File: src/rtl/pe_noc_interface.sv
// PE-side network interface: TX flit builder/FIFO toward the switch, RX payload FIFO from the switch.
// Optional macro NI_RX_DEST_CHECK_EN discards RX arrivals not addressed to this node.

module ni_fifo #(
  parameter int width = 8,
  parameter int depth = 4
) (
  input  logic               clk,
  input  logic               rst,
  input  logic               push,
  input  logic [width-1:0]   wr_data,
  input  logic               pop,
  output logic [width-1:0]   head,
  output logic [$clog2(depth):0] count
);

  localparam int aw = $clog2(depth);

  logic [width-1:0] mem_reg [depth];
  logic [aw-1:0]    wr_ptr_reg, wr_ptr_next;
  logic [aw-1:0]    rd_ptr_reg, rd_ptr_next;
  logic [aw:0]      count_reg, count_next;

  // Callers qualify push/pop, so no full/empty guarding is repeated here.
  always_comb begin
    wr_ptr_next = wr_ptr_reg;
    rd_ptr_next = rd_ptr_reg;
    count_next  = count_reg;
    if (push) wr_ptr_next = wr_ptr_reg + 1'b1;
    if (pop)  rd_ptr_next = rd_ptr_reg + 1'b1;
    case ({push, pop})
      2'b10:   count_next = count_reg + 1'b1;
      2'b01:   count_next = count_reg - 1'b1;
      default: count_next = count_reg;
    endcase
  end

  always_ff @(posedge clk or posedge rst) begin
    if (rst) begin
      wr_ptr_reg <= '0;
      rd_ptr_reg <= '0;
      count_reg  <= '0;
    end else begin
      wr_ptr_reg <= wr_ptr_next;
      rd_ptr_reg <= rd_ptr_next;
      count_reg  <= count_next;
    end
  end

  always_ff @(posedge clk) begin
    if (push) mem_reg[wr_ptr_reg] <= wr_data;
  end

  assign head  = mem_reg[rd_ptr_reg];
  assign count = count_reg;

endmodule

module pe_noc_interface #(
  parameter int x_coord     = 0,
  parameter int y_coord     = 0,
  parameter int data_width  = 32,
  parameter int x_size      = 1,
  parameter int y_size      = 1,
  parameter int total_width = x_size + y_size + data_width,
  parameter int tx_depth    = 4,
  parameter int rx_depth    = 4
) (
  input  logic                       clk,
  input  logic                       rst,
  input  logic                       i_pe_valid,
  output logic                       o_pe_ready,
  input  logic [data_width-1:0]      i_pe_data,
  input  logic [x_size-1:0]          i_pe_dest_x,
  input  logic [y_size-1:0]          i_pe_dest_y,
  output logic                       o_noc_valid,
  input  logic                       i_noc_ready,
  output logic [total_width-1:0]     o_noc_data,
  input  logic                       i_noc_valid,
  input  logic [total_width-1:0]     i_noc_data,
  output logic                       o_pe_valid,
  input  logic                       i_pe_ready,
  output logic [data_width-1:0]      o_pe_data,
  output logic [$clog2(tx_depth):0]  o_tx_count,
  output logic [$clog2(rx_depth):0]  o_rx_count,
  output logic [15:0]                o_drop_count,
  output logic                       o_overflow
);

  localparam int tx_cw = $clog2(tx_depth) + 1;
  localparam int rx_cw = $clog2(rx_depth) + 1;
  localparam int coord_w = x_size + y_size;
  localparam logic [coord_w-1:0] local_coord = {y_size'(y_coord), x_size'(x_coord)};

  logic                   tx_push, tx_pop;
  logic [total_width-1:0] tx_flit, tx_head;
  logic [tx_cw-1:0]       tx_count;

  logic                   rx_local, rx_accept, rx_pop, rx_drop;
  logic [data_width-1:0]  rx_head;
  logic [rx_cw-1:0]       rx_count;

  logic [15:0]            drop_count_reg, drop_count_next;
  logic                   overflow_reg, overflow_next;

  // TX: build {data, dest_y, dest_x} and drain under valid/ready.
  assign tx_flit     = {i_pe_data, i_pe_dest_y, i_pe_dest_x};
  assign o_pe_ready  = (tx_count != tx_cw'(tx_depth));
  assign tx_push     = i_pe_valid & o_pe_ready;
  assign o_noc_valid = (tx_count != '0);
  assign tx_pop      = o_noc_valid & i_noc_ready;
  assign o_noc_data  = o_noc_valid ? tx_head : '0;

  ni_fifo #(
    .width (total_width),
    .depth (tx_depth)
  ) u_tx_fifo (
    .clk     (clk),
    .rst     (rst),
    .push    (tx_push),
    .wr_data (tx_flit),
    .pop     (tx_pop),
    .head    (tx_head),
    .count   (tx_count)
  );

`ifdef NI_RX_DEST_CHECK_EN
  assign rx_local = (i_noc_data[coord_w-1:0] == local_coord);
`else
  logic unused_rx_coord;
  assign unused_rx_coord = ^{i_noc_data[coord_w-1:0], local_coord};
  assign rx_local = 1'b1;
`endif

  // RX has no backpressure: a full FIFO still accepts if the PE frees a slot this cycle.
  assign o_pe_valid = (rx_count != '0);
  assign rx_pop     = o_pe_valid & i_pe_ready;
  assign rx_accept  = i_noc_valid & rx_local & ((rx_count != rx_cw'(rx_depth)) | rx_pop);
  assign rx_drop    = i_noc_valid & ~rx_accept;
  assign o_pe_data  = o_pe_valid ? rx_head : '0;

  ni_fifo #(
    .width (data_width),
    .depth (rx_depth)
  ) u_rx_fifo (
    .clk     (clk),
    .rst     (rst),
    .push    (rx_accept),
    .wr_data (i_noc_data[total_width-1:coord_w]),
    .pop     (rx_pop),
    .head    (rx_head),
    .count   (rx_count)
  );

  always_comb begin
    drop_count_next = drop_count_reg;
    overflow_next   = overflow_reg;
    if (rx_drop) begin
      overflow_next = 1'b1;
      if (drop_count_reg != 16'hFFFF) drop_count_next = drop_count_reg + 16'd1;
    end
  end

  always_ff @(posedge clk or posedge rst) begin
    if (rst) begin
      drop_count_reg <= '0;
      overflow_reg   <= 1'b0;
    end else begin
      drop_count_reg <= drop_count_next;
      overflow_reg   <= overflow_next;
    end
  end

  assign o_tx_count   = tx_count;
  assign o_rx_count   = rx_count;
  assign o_drop_count = drop_count_reg;
  assign o_overflow   = overflow_reg;

endmodule
File: config.mk
export PLATFORM = ihp-sg13g2
export DESIGN_NAME = pe_noc_interface
export DESIGN_NICKNAME = d
export VERILOG_FILES = /design/src/rtl/pe_noc_interface.sv
export SDC_FILE = /design/constraint.sdc
export NUM_CORES = 1
export LEC_CHECK = 0
export ABC_AREA = 1
export BUFFER_PORTS_ARGS = -buffer_cell sg13g2_buf_2
export CORE_UTILIZATION = 35
export DETAILED_ROUTE_END_ITERATION = 12
export PLACE_DENSITY = 0.59
export SLEW_MARGIN = 10
export SYNTH_ARGS = -nofsm -noshare
export SYNTH_HDL_FRONTEND = slang
export SYNTH_SLANG_ARGS = --single-unit
File: constraint.sdc
create_clock -name clk -period 2.2 [get_ports clk]
set_clock_uncertainty 0.15 [all_clocks]
set_input_delay 0.11 -clock clk [delete_from_list [all_inputs] [get_ports clk]]
set_output_delay 0.11 -clock clk [all_outputs]
set_load 0.005 [all_outputs]
# After elaboration in Yosys (flattened, before gate mapping)
# Memory sizes are Yosys's and may differ from the RTL's.
# Cells that the tools add are included.
[word_totals] regBits=31 ram_bits=264 mem_count=2
[classes] n_mux=8 eq_ne=7 n_reduce_logical=5 n_addsub=9 bitwise_logic=7
[mem_list] name="u_tx_fifo.mem_reg" words=4 word_bits=34 read_ports=1 rd_ports_with_merged_regs=0 write_ports=1 line_no="19" text="logic [width-1:0] mem_reg [depth];"
[mem_list] name="u_rx_fifo.mem_reg" words=4 word_bits=32 read_ports=1 rd_ports_with_merged_regs=0 write_ports=1 line_no="19"
[ops] op="$mux 34" count=1
[ops] op="$mux 32" count=1
[ops] op="$add 16x1->16 const B" count=1
[ops] op="$ne 16x16->1 const B" count=1
[ops] op="$pmux 3 s2" count=2
[ops] op="$add 2x1->2 const B" count=4
[ops] op="$add 3x1->3 const B" count=2
[ops] op="$ne 3x3->1 const B" count=2
[ops] op="$reduce_bool 3->1" count=2
[ops] op="$sub 3x1->3 const B" count=2
[ops] op="$and 1x1->1" count=5
[ops] op="$eq 2x1->1 const B" count=2
[ops] op="$eq 2x2->1 const B" count=2
[ops] op="$mux 1" count=4
[ops] op="$reduce_bool 2->1" count=2
[ops] op="$reduce_and 2->1" count=1
[ops] op="$not 1->1" count=1
[ops] op="$or 1x1->1" count=1

# Logic depth before layout (Yosys ltp)
# Gate-level depths: netlist of run 1.
[logic_depth] depth_word=7 depth_mapped=12

# By module
# A second synthesis of run 1 with hierarchy kept.
[hier_totals] cells_unflattened=1558 hier_area_um2=26037.8
[by_module_without_submodules] module="ni_fifo (u_tx_fifo)" instances=1 cells_per_inst=709 area_per_inst_um2=12071.7 seq_area_each_um2=7005.4
[by_module_without_submodules] module="ni_fifo (u_rx_fifo)" instances=1 cells_per_inst=669 area_per_inst_um2=11649.1 seq_area_each_um2=6613.5
[by_module_without_submodules] module="pe_noc_interface" instances=1 cells_per_inst=180 area_per_inst_um2=2317.0 seq_area_each_um2=832.8

# Worst setup path after synthesis of run 1
# OpenSTA, ideal clock, no wires.
[synth_path] kind="reg2reg" startpoint="register drop_count_reg[0], in the netlist o_drop_count[0]" endpoint="register drop_count_reg[10], in the netlist o_drop_count[10]" setup_slack_ns=0.551 arrival_time_ns=1.380 synth_period_minus_slack_ns=1.649 n_path_buf=2 path_stages_with_launch=13 setup_ns=0.118 cell_sequence="dfrbpq_1 > nand2_2 > nor3_2 > nand4_1 > nor3_2 > nand4_1 > nor3_2 > nand3_1 > buf_4 > nand2_2 > buf_8 > nand2_2 > nand2_1"
[synth_via] elab_chain_cells=2
[synth_lines] element="from (decl)" line_no="103" text="logic [15:0] drop_count_reg, drop_count_next;"
[synth_lines] element="from (signal assigned)" line_no="169" text="drop_count_reg <= drop_count_next;"
[synth_lines] element="branches (longest 2 deep; another with $add 16x1->16)"
# Parallel ways; which one is timed is not known.
# A chain may end at the register's enable or synchronous reset.

# Worst setup path after layout of run 1
[layout_path] startpoint="register drop_count_reg[0], in the netlist o_drop_count[0]" endpoint="register drop_count_reg[4], in the netlist o_drop_count[4]"
# The elaborated chain is that of the path after synthesis.

==> results.ini, run 1 <==
[global_routing]
antenna_found_initial=0
grt_pass1_vias=12272
overflow=0
grt_usage=0.0686
grt_pass1_wl_um=77400
grt_max_degree=9

[power]
p_int_w=0.0162
peakVddDrop_mv=10.1
p_switching_w=0.00592
sequentialPowerShare=0.510
power_density_nw_per_um2=681
clkPwrFrac=0.205
swShare=0.268
p_leak_nw=2590
pwr-share-comb=0.285

[timing]
slew_violations=0
timing.fmax_ghz=0.503
period_minus_slack_ps=1990
fanout_violations=0
tightestPinTransition_ps=393
slew_headroom=0.843
finalCritPeriodShare=0.903
rsz0062_at_grt=no
setup_viol=0
fin_tns_setup_ps=0
hold_violations=0

[critical_path]
crit_slowest_cell=dfrbpq_1
crit_family=simple AND/OR/NAND/NOR gates
crit_path_start_kind=flip-flop
cp_num_cells=13
path_max_fanout=8
slowest_delay_ps=240
crit_arrival_ps=2040
reg2regPathDepth=13
critPathKind=reg -> reg
critPathCaptureType=flip-flop
path_buf_inv=3
worst-endpoint-required_ps=2250
path_cells=nand2_2 -> nor3_2 -> nand4_1 -> buf_2 -> nor3_2 -> nand4_1 -> nor3_2 -> nand3_1 -> buf_1 -> buf_1 -> nand2_1 -> nand2_1 -> nand2_1

[floorplan]
die_h_um=304
design.core.area_um2=71100
tap_cells=0
rows=70
die_width_um=304
ios=166
dieArea_um2=92600
start_util=0.357

[cts]
numCtsBuffers=46
htree_levels=3
clock_sinks=295
cts_max_path_buffers=3
clockRootBuffer=buf_8
path_clk_slew_ps=30
insertion_delay_ps=320
cts_tree=done

[route]
wl_metal2_um=26200
ant_nets=0
post_drt_wl_per_cell_um=21.9
top_layer_used=Metal4
wl_um=49200
wl_metal3_um=22600
vias_per_cell=5.24
drtIter0Drc=361
num_vias=11768
route.detailed.drc=0
first_pass_iters=4
dr_wl_metal4_um=457

[finish]
layout_commonest_cell=o21ai_1
register_area_um2=14500
largest_reg_flops=136
final_util=0.457
antenna_cells=0
drive_gt1_frac=0.110
nets=2316
area.growth.synth_to_final_pct=27.9
final_cell_mix=o21ai_1 (335), nand2_1 (304), dfrbpq_1 (295)
fillers=4312
multi_input_area_um2=9190

[worst_hold_path]
hold_path_class=in -> reg
whs_path_depth=4

[outcome]
outcome=complete, no violations

[run]
drv_cap=0

[synth]
syn_area_um2=25400
synth.ff_latch_count=295
yosysWarnings=1
yosysSeqAreaShare=0.569
syn_area_per_cell_um2=15.5
syn-instance-count=1634
ys_types=21

[placement]
hpwl_um=37500
numPortBuffers=163
place_congestion=0.521

## cells in the mapped netlist (all sizes together)
library cell  count  area (um^2)
nor3              6         76.2
nand4             2         21.8
o21ai           335         3040
or2               1         9.07
a21oi           137         1240
nor2b             2         18.1
xnor2            14          203
inv             163          887
buf             114          858
nand2           316         2340
tiehi             1         7.26
and2              1         9.07
nor2             16          116
dfrbpq          295        14500
nand3            92          835
nand2b          135         1220
xor2              4         58.1
## logic make-up after synthesis
group	Yosys count	share of synthesized area
other	1	0.000286
flip-flops	295	0.569
AND/OR/NAND/NOR	571	0.183
buffers and inverters	277	0.0687
AO/OA/AOI/OAI	472	0.169
XOR/XNOR	18	0.0103
## path summary, 6_finish.rpt
path	startpoint	to	slack (ps)
worst min-delay path	i_pe_valid	u_tx_fifo.wr_ptr_reg[0]	110
worst max register to register	o_drop_count[0]	o_drop_count[4]	210
worst max-delay path	o_drop_count[0]	o_drop_count[4]	210
worst min register to register	u_rx_fifo.mem_reg[1][4]	u_rx_fifo.mem_reg[1][4]	130
min in group asynchronous	rst	u_tx_fifo.count[1]	360
max in group asynchronous	rst	u_tx_fifo.rd_ptr_reg[1]	1070
## power by group through the flow
stage	clock [W]	sequential (W)	combinational (W)
6_report	0.00454	0.0113	0.00631
4_1_cts	0.00462	0.0113	0.00642
5_1_grt	0.00482	0.0115	0.00722
3_3_place_gp	0	0.0113	0.00619
3_5_place_dp	0	0.0113	0.00629
2_1_floorplan	0	0.0111	0.00398
## layout make-up
type	instances	area share
Timing Repair Buffer	411	0.123
Inverter	163	0.0274
Tie cell	264	0.0590
Sequential cell	295	0.445
Multi-Input combinational cell	1061	0.283
Clock inverter	1	0.000168
Clock buffer	49	0.0624
## metal layers
metal | GRT usage | vias up
Metal5 | 0 | -
Metal4 | 0 | 0
Metal3 | 0.117 | 88
Metal2 | 0.161 | 5174
Metal1 | - | 6506
## worst reg2reg max path: stages (launching register included)
cell	delay, ps
dfrbpq_1	240
nand2_2	90
nor3_2	100
nand4_1	100
buf_2	110
nor3_2	90
nand4_1	210
nor3_2	170
nand3_1	140
buf_1	160
buf_1	160
nand2_1	60
nand2_1	50
nand2_1	30
## through the flow
| step | power, W | setup slack (ps) | hold WS, ps | cells | cell area (um^2) |
|---|---|---|---|---|---|
| after global placement | 0.0175 | 228 | 120 | 2123 | 29300 |
| final | 0.0221 | 213 | 113 | 2244 | 32500 |
| after floorplan | 0.0151 | 551 | 103 | 1897 | 27300 |
| after global routing | 0.0235 | 22.0 | 145 | 2244 | 32500 |
| after detailed placement | 0.0176 | 181 | 129 | 2123 | 29300 |
| after CTS | 0.0223 | 158 | 124 | 2243 | 32500 |
## timing repair
item	CTS	global route
endpoints found under the setup margin	0	5
setup buffers	0	1
endpoints found under the hold margin	277	0
hold buffers	70	0
resized for setup	0	1
No activity file was read; power rests on OpenSTA's default activity.
==> run 2, diff against run 1 <==
Settings changed: SKIP_CTS_REPAIR_TIMING set to 1.
Clock period 2.2 ns to 2.53 ns, I/O delays scaled along.
==> results.ini, run 2 (synthesized netlist as in run 1, its figures left out) <==
[critical_path]
cp_num_cells=13  ; unchanged
reg2regPathDepth=13  ; unchanged
worst-endpoint-required_ps=2580  ; +330 ps
slowest_delay_ps=240  ; about the same
path_max_fanout=8  ; unchanged
crit_path_start_kind=flip-flop
critPathCaptureType=flip-flop
crit_slowest_cell=dfrbpq_1
crit_family=simple AND/OR/NAND/NOR gates
path_buf_inv=3  ; unchanged
critPathKind=reg -> reg
regToRegStartpoint=o_drop_count[0]
path_cells=nand2_2 -> nor3_2 -> nand4_1 -> nor3_2 -> nand4_1 -> nor3_2 -> nand3_1 -> buf_1 -> buf_1 -> buf_1 -> nand2_1 -> nand2_1 -> nand2_1
crit_arrival_ps=2160  ; +120 ps
cp-startpoint=o_drop_count[0]

[finish]
antenna_cells=0  ; unchanged
drive_gt1_frac=0.103  ; -0.00681
layout_commonest_cell=o21ai_1
final_util=0.455  ; -0.00184
final_cell_mix=o21ai_1 (335), nand2_1 (304), dfrbpq_1 (295)
largest_reg_flops=136  ; unchanged
area.growth.synth_to_final_pct=27.4
nets=2309  ; -0.30%

[route]
num_vias=11756  ; -0.10%
route.detailed.drc=0  ; unchanged
first_pass_iters=5  ; +1
post_drt_wl_per_cell_um=22.1  ; +1.0%
wl_um=49500  ; +0.68%
dr_wl_metal4_um=484  ; +5.9%
ant_nets=0  ; unchanged
vias_per_cell=5.26  ; +0.21%
wl_metal2_um=26300  ; +0.40%
wl_metal3_um=22800  ; +0.90%
drtIter0Drc=520  ; +44%

[cts]
cts_tree=done
cts_max_path_buffers=3  ; unchanged
clock_sinks=295  ; unchanged
insertion_delay_ps=320  ; about the same
clockRootBuffer=buf_8
path_clk_slew_ps=30  ; about the same
htree_levels=3  ; unchanged
numCtsBuffers=46  ; unchanged

[floorplan]
die_h_um=304  ; unchanged
die_width_um=304  ; unchanged
rows=70  ; unchanged
start_util=0.357  ; unchanged
ios=166  ; unchanged
design.core.area_um2=71100  ; unchanged
tap_cells=0  ; unchanged
dieArea_um2=92600  ; unchanged

[outcome]
outcome=complete, no violations

[timing]
rsz0062_at_grt=no
fin_ws_ps=424  ; +210 ps
slew_headroom=0.825  ; -0.0180
period_minus_slack_ps=2110  ; +120 ps
hold_ws_ps=132  ; +19.1 ps
slew_violations=0  ; unchanged
hold_violations=0  ; unchanged
fanout_violations=0  ; unchanged
tightestPinTransition_ps=438  ; +45.3 ps
finalCritPeriodShare=0.833  ; -0.0705
setup_viol=0  ; unchanged
timing.fmax_ghz=0.475  ; -5.7%
fin_tns_setup_ps=0  ; unchanged

[worst_hold_path]
hold_path_class=reg -> reg
min_from=u_tx_fifo.mem_reg[1][10]
whs_path_depth=2  ; -2

[run]
drv_cap=0  ; unchanged

[power]
peakVddDrop_mv=13.6  ; +35%
power_density_nw_per_um2=594  ; -13%
fin_total_pwr_w=0.0192  ; -13%
p_leak_nw=2600  ; +0.11%

[placement]
place_congestion=0.521  ; about the same
pre_cts_slack_ps=432  ; +251 ps
hpwl_um=37600  ; +0.39%
numPortBuffers=163  ; unchanged

[global_routing]
grt_max_degree=9  ; unchanged
grt_usage=0.0686  ; +0.0000712
grt_pass1_wl_um=76800  ; -0.79%
grt_pass1_vias=12120  ; -1.2%
overflow=0  ; unchanged
antenna_found_initial=0  ; unchanged

[run 2: area by class of cell]
cell class / count / area, um^2
clock buffer: 49 / 2030
inverter: 163 / 887
clock inverter: 1 / 5.44
timing repair buffer: 404 / 3870
tie: 264 / 1920
multi-input combinational: 1061 / 9190
fill: 4309 / 38800
sequential: 295 / 14500
[run 2: power breakdown]
group          switching (W)  internal [W]
registers           0.000657       0.00914
logic                0.00312       0.00236
clock network        0.00137       0.00255
total                0.00516        0.0140
[run 2: final timing paths]
| check | end | slack (ps) |
|---|---|---|
| setup / recovery | o_drop_count[2] | 420 |
| hold / removal | u_tx_fifo.mem_reg[1][10] | 130 |
| setup reg to reg | o_drop_count[2] | 420 |
| hold reg to reg | u_tx_fifo.mem_reg[1][10] | 130 |
| max in group asynchronous | u_tx_fifo.rd_ptr_reg[0] | 1340 |
| min in group asynchronous | u_tx_fifo.count[0] | 380 |
[run 2: metal layers]
| layer | vias to the layer above | GRT usage | share of wire |
|---|---|---|---|
| Metal1 | 6483 | - | - |
| Metal2 | 5181 | 0.159 | 0.53 |
| Metal3 | 92 | 0.119 | 0.46 |
| Metal4 | 0 | 0.000138 | 0.0098 |
| Metal5 | - | 0 | 0 |
[run 2: worst register-to-register path: cells and delay by family (launching register included)]
kind	cells	stage delay [ps]
flops	1	240
simple gates	10	1160
buf+inv	3	430
[run 2: stage by stage]
stage               instance area (um^2)  cells
floorplan                          27300   1897
global placement                   29200   2117
detailed placement                 29200   2117
CTS                                31200   2167
global route                       32300   2237
finish                             32300   2237
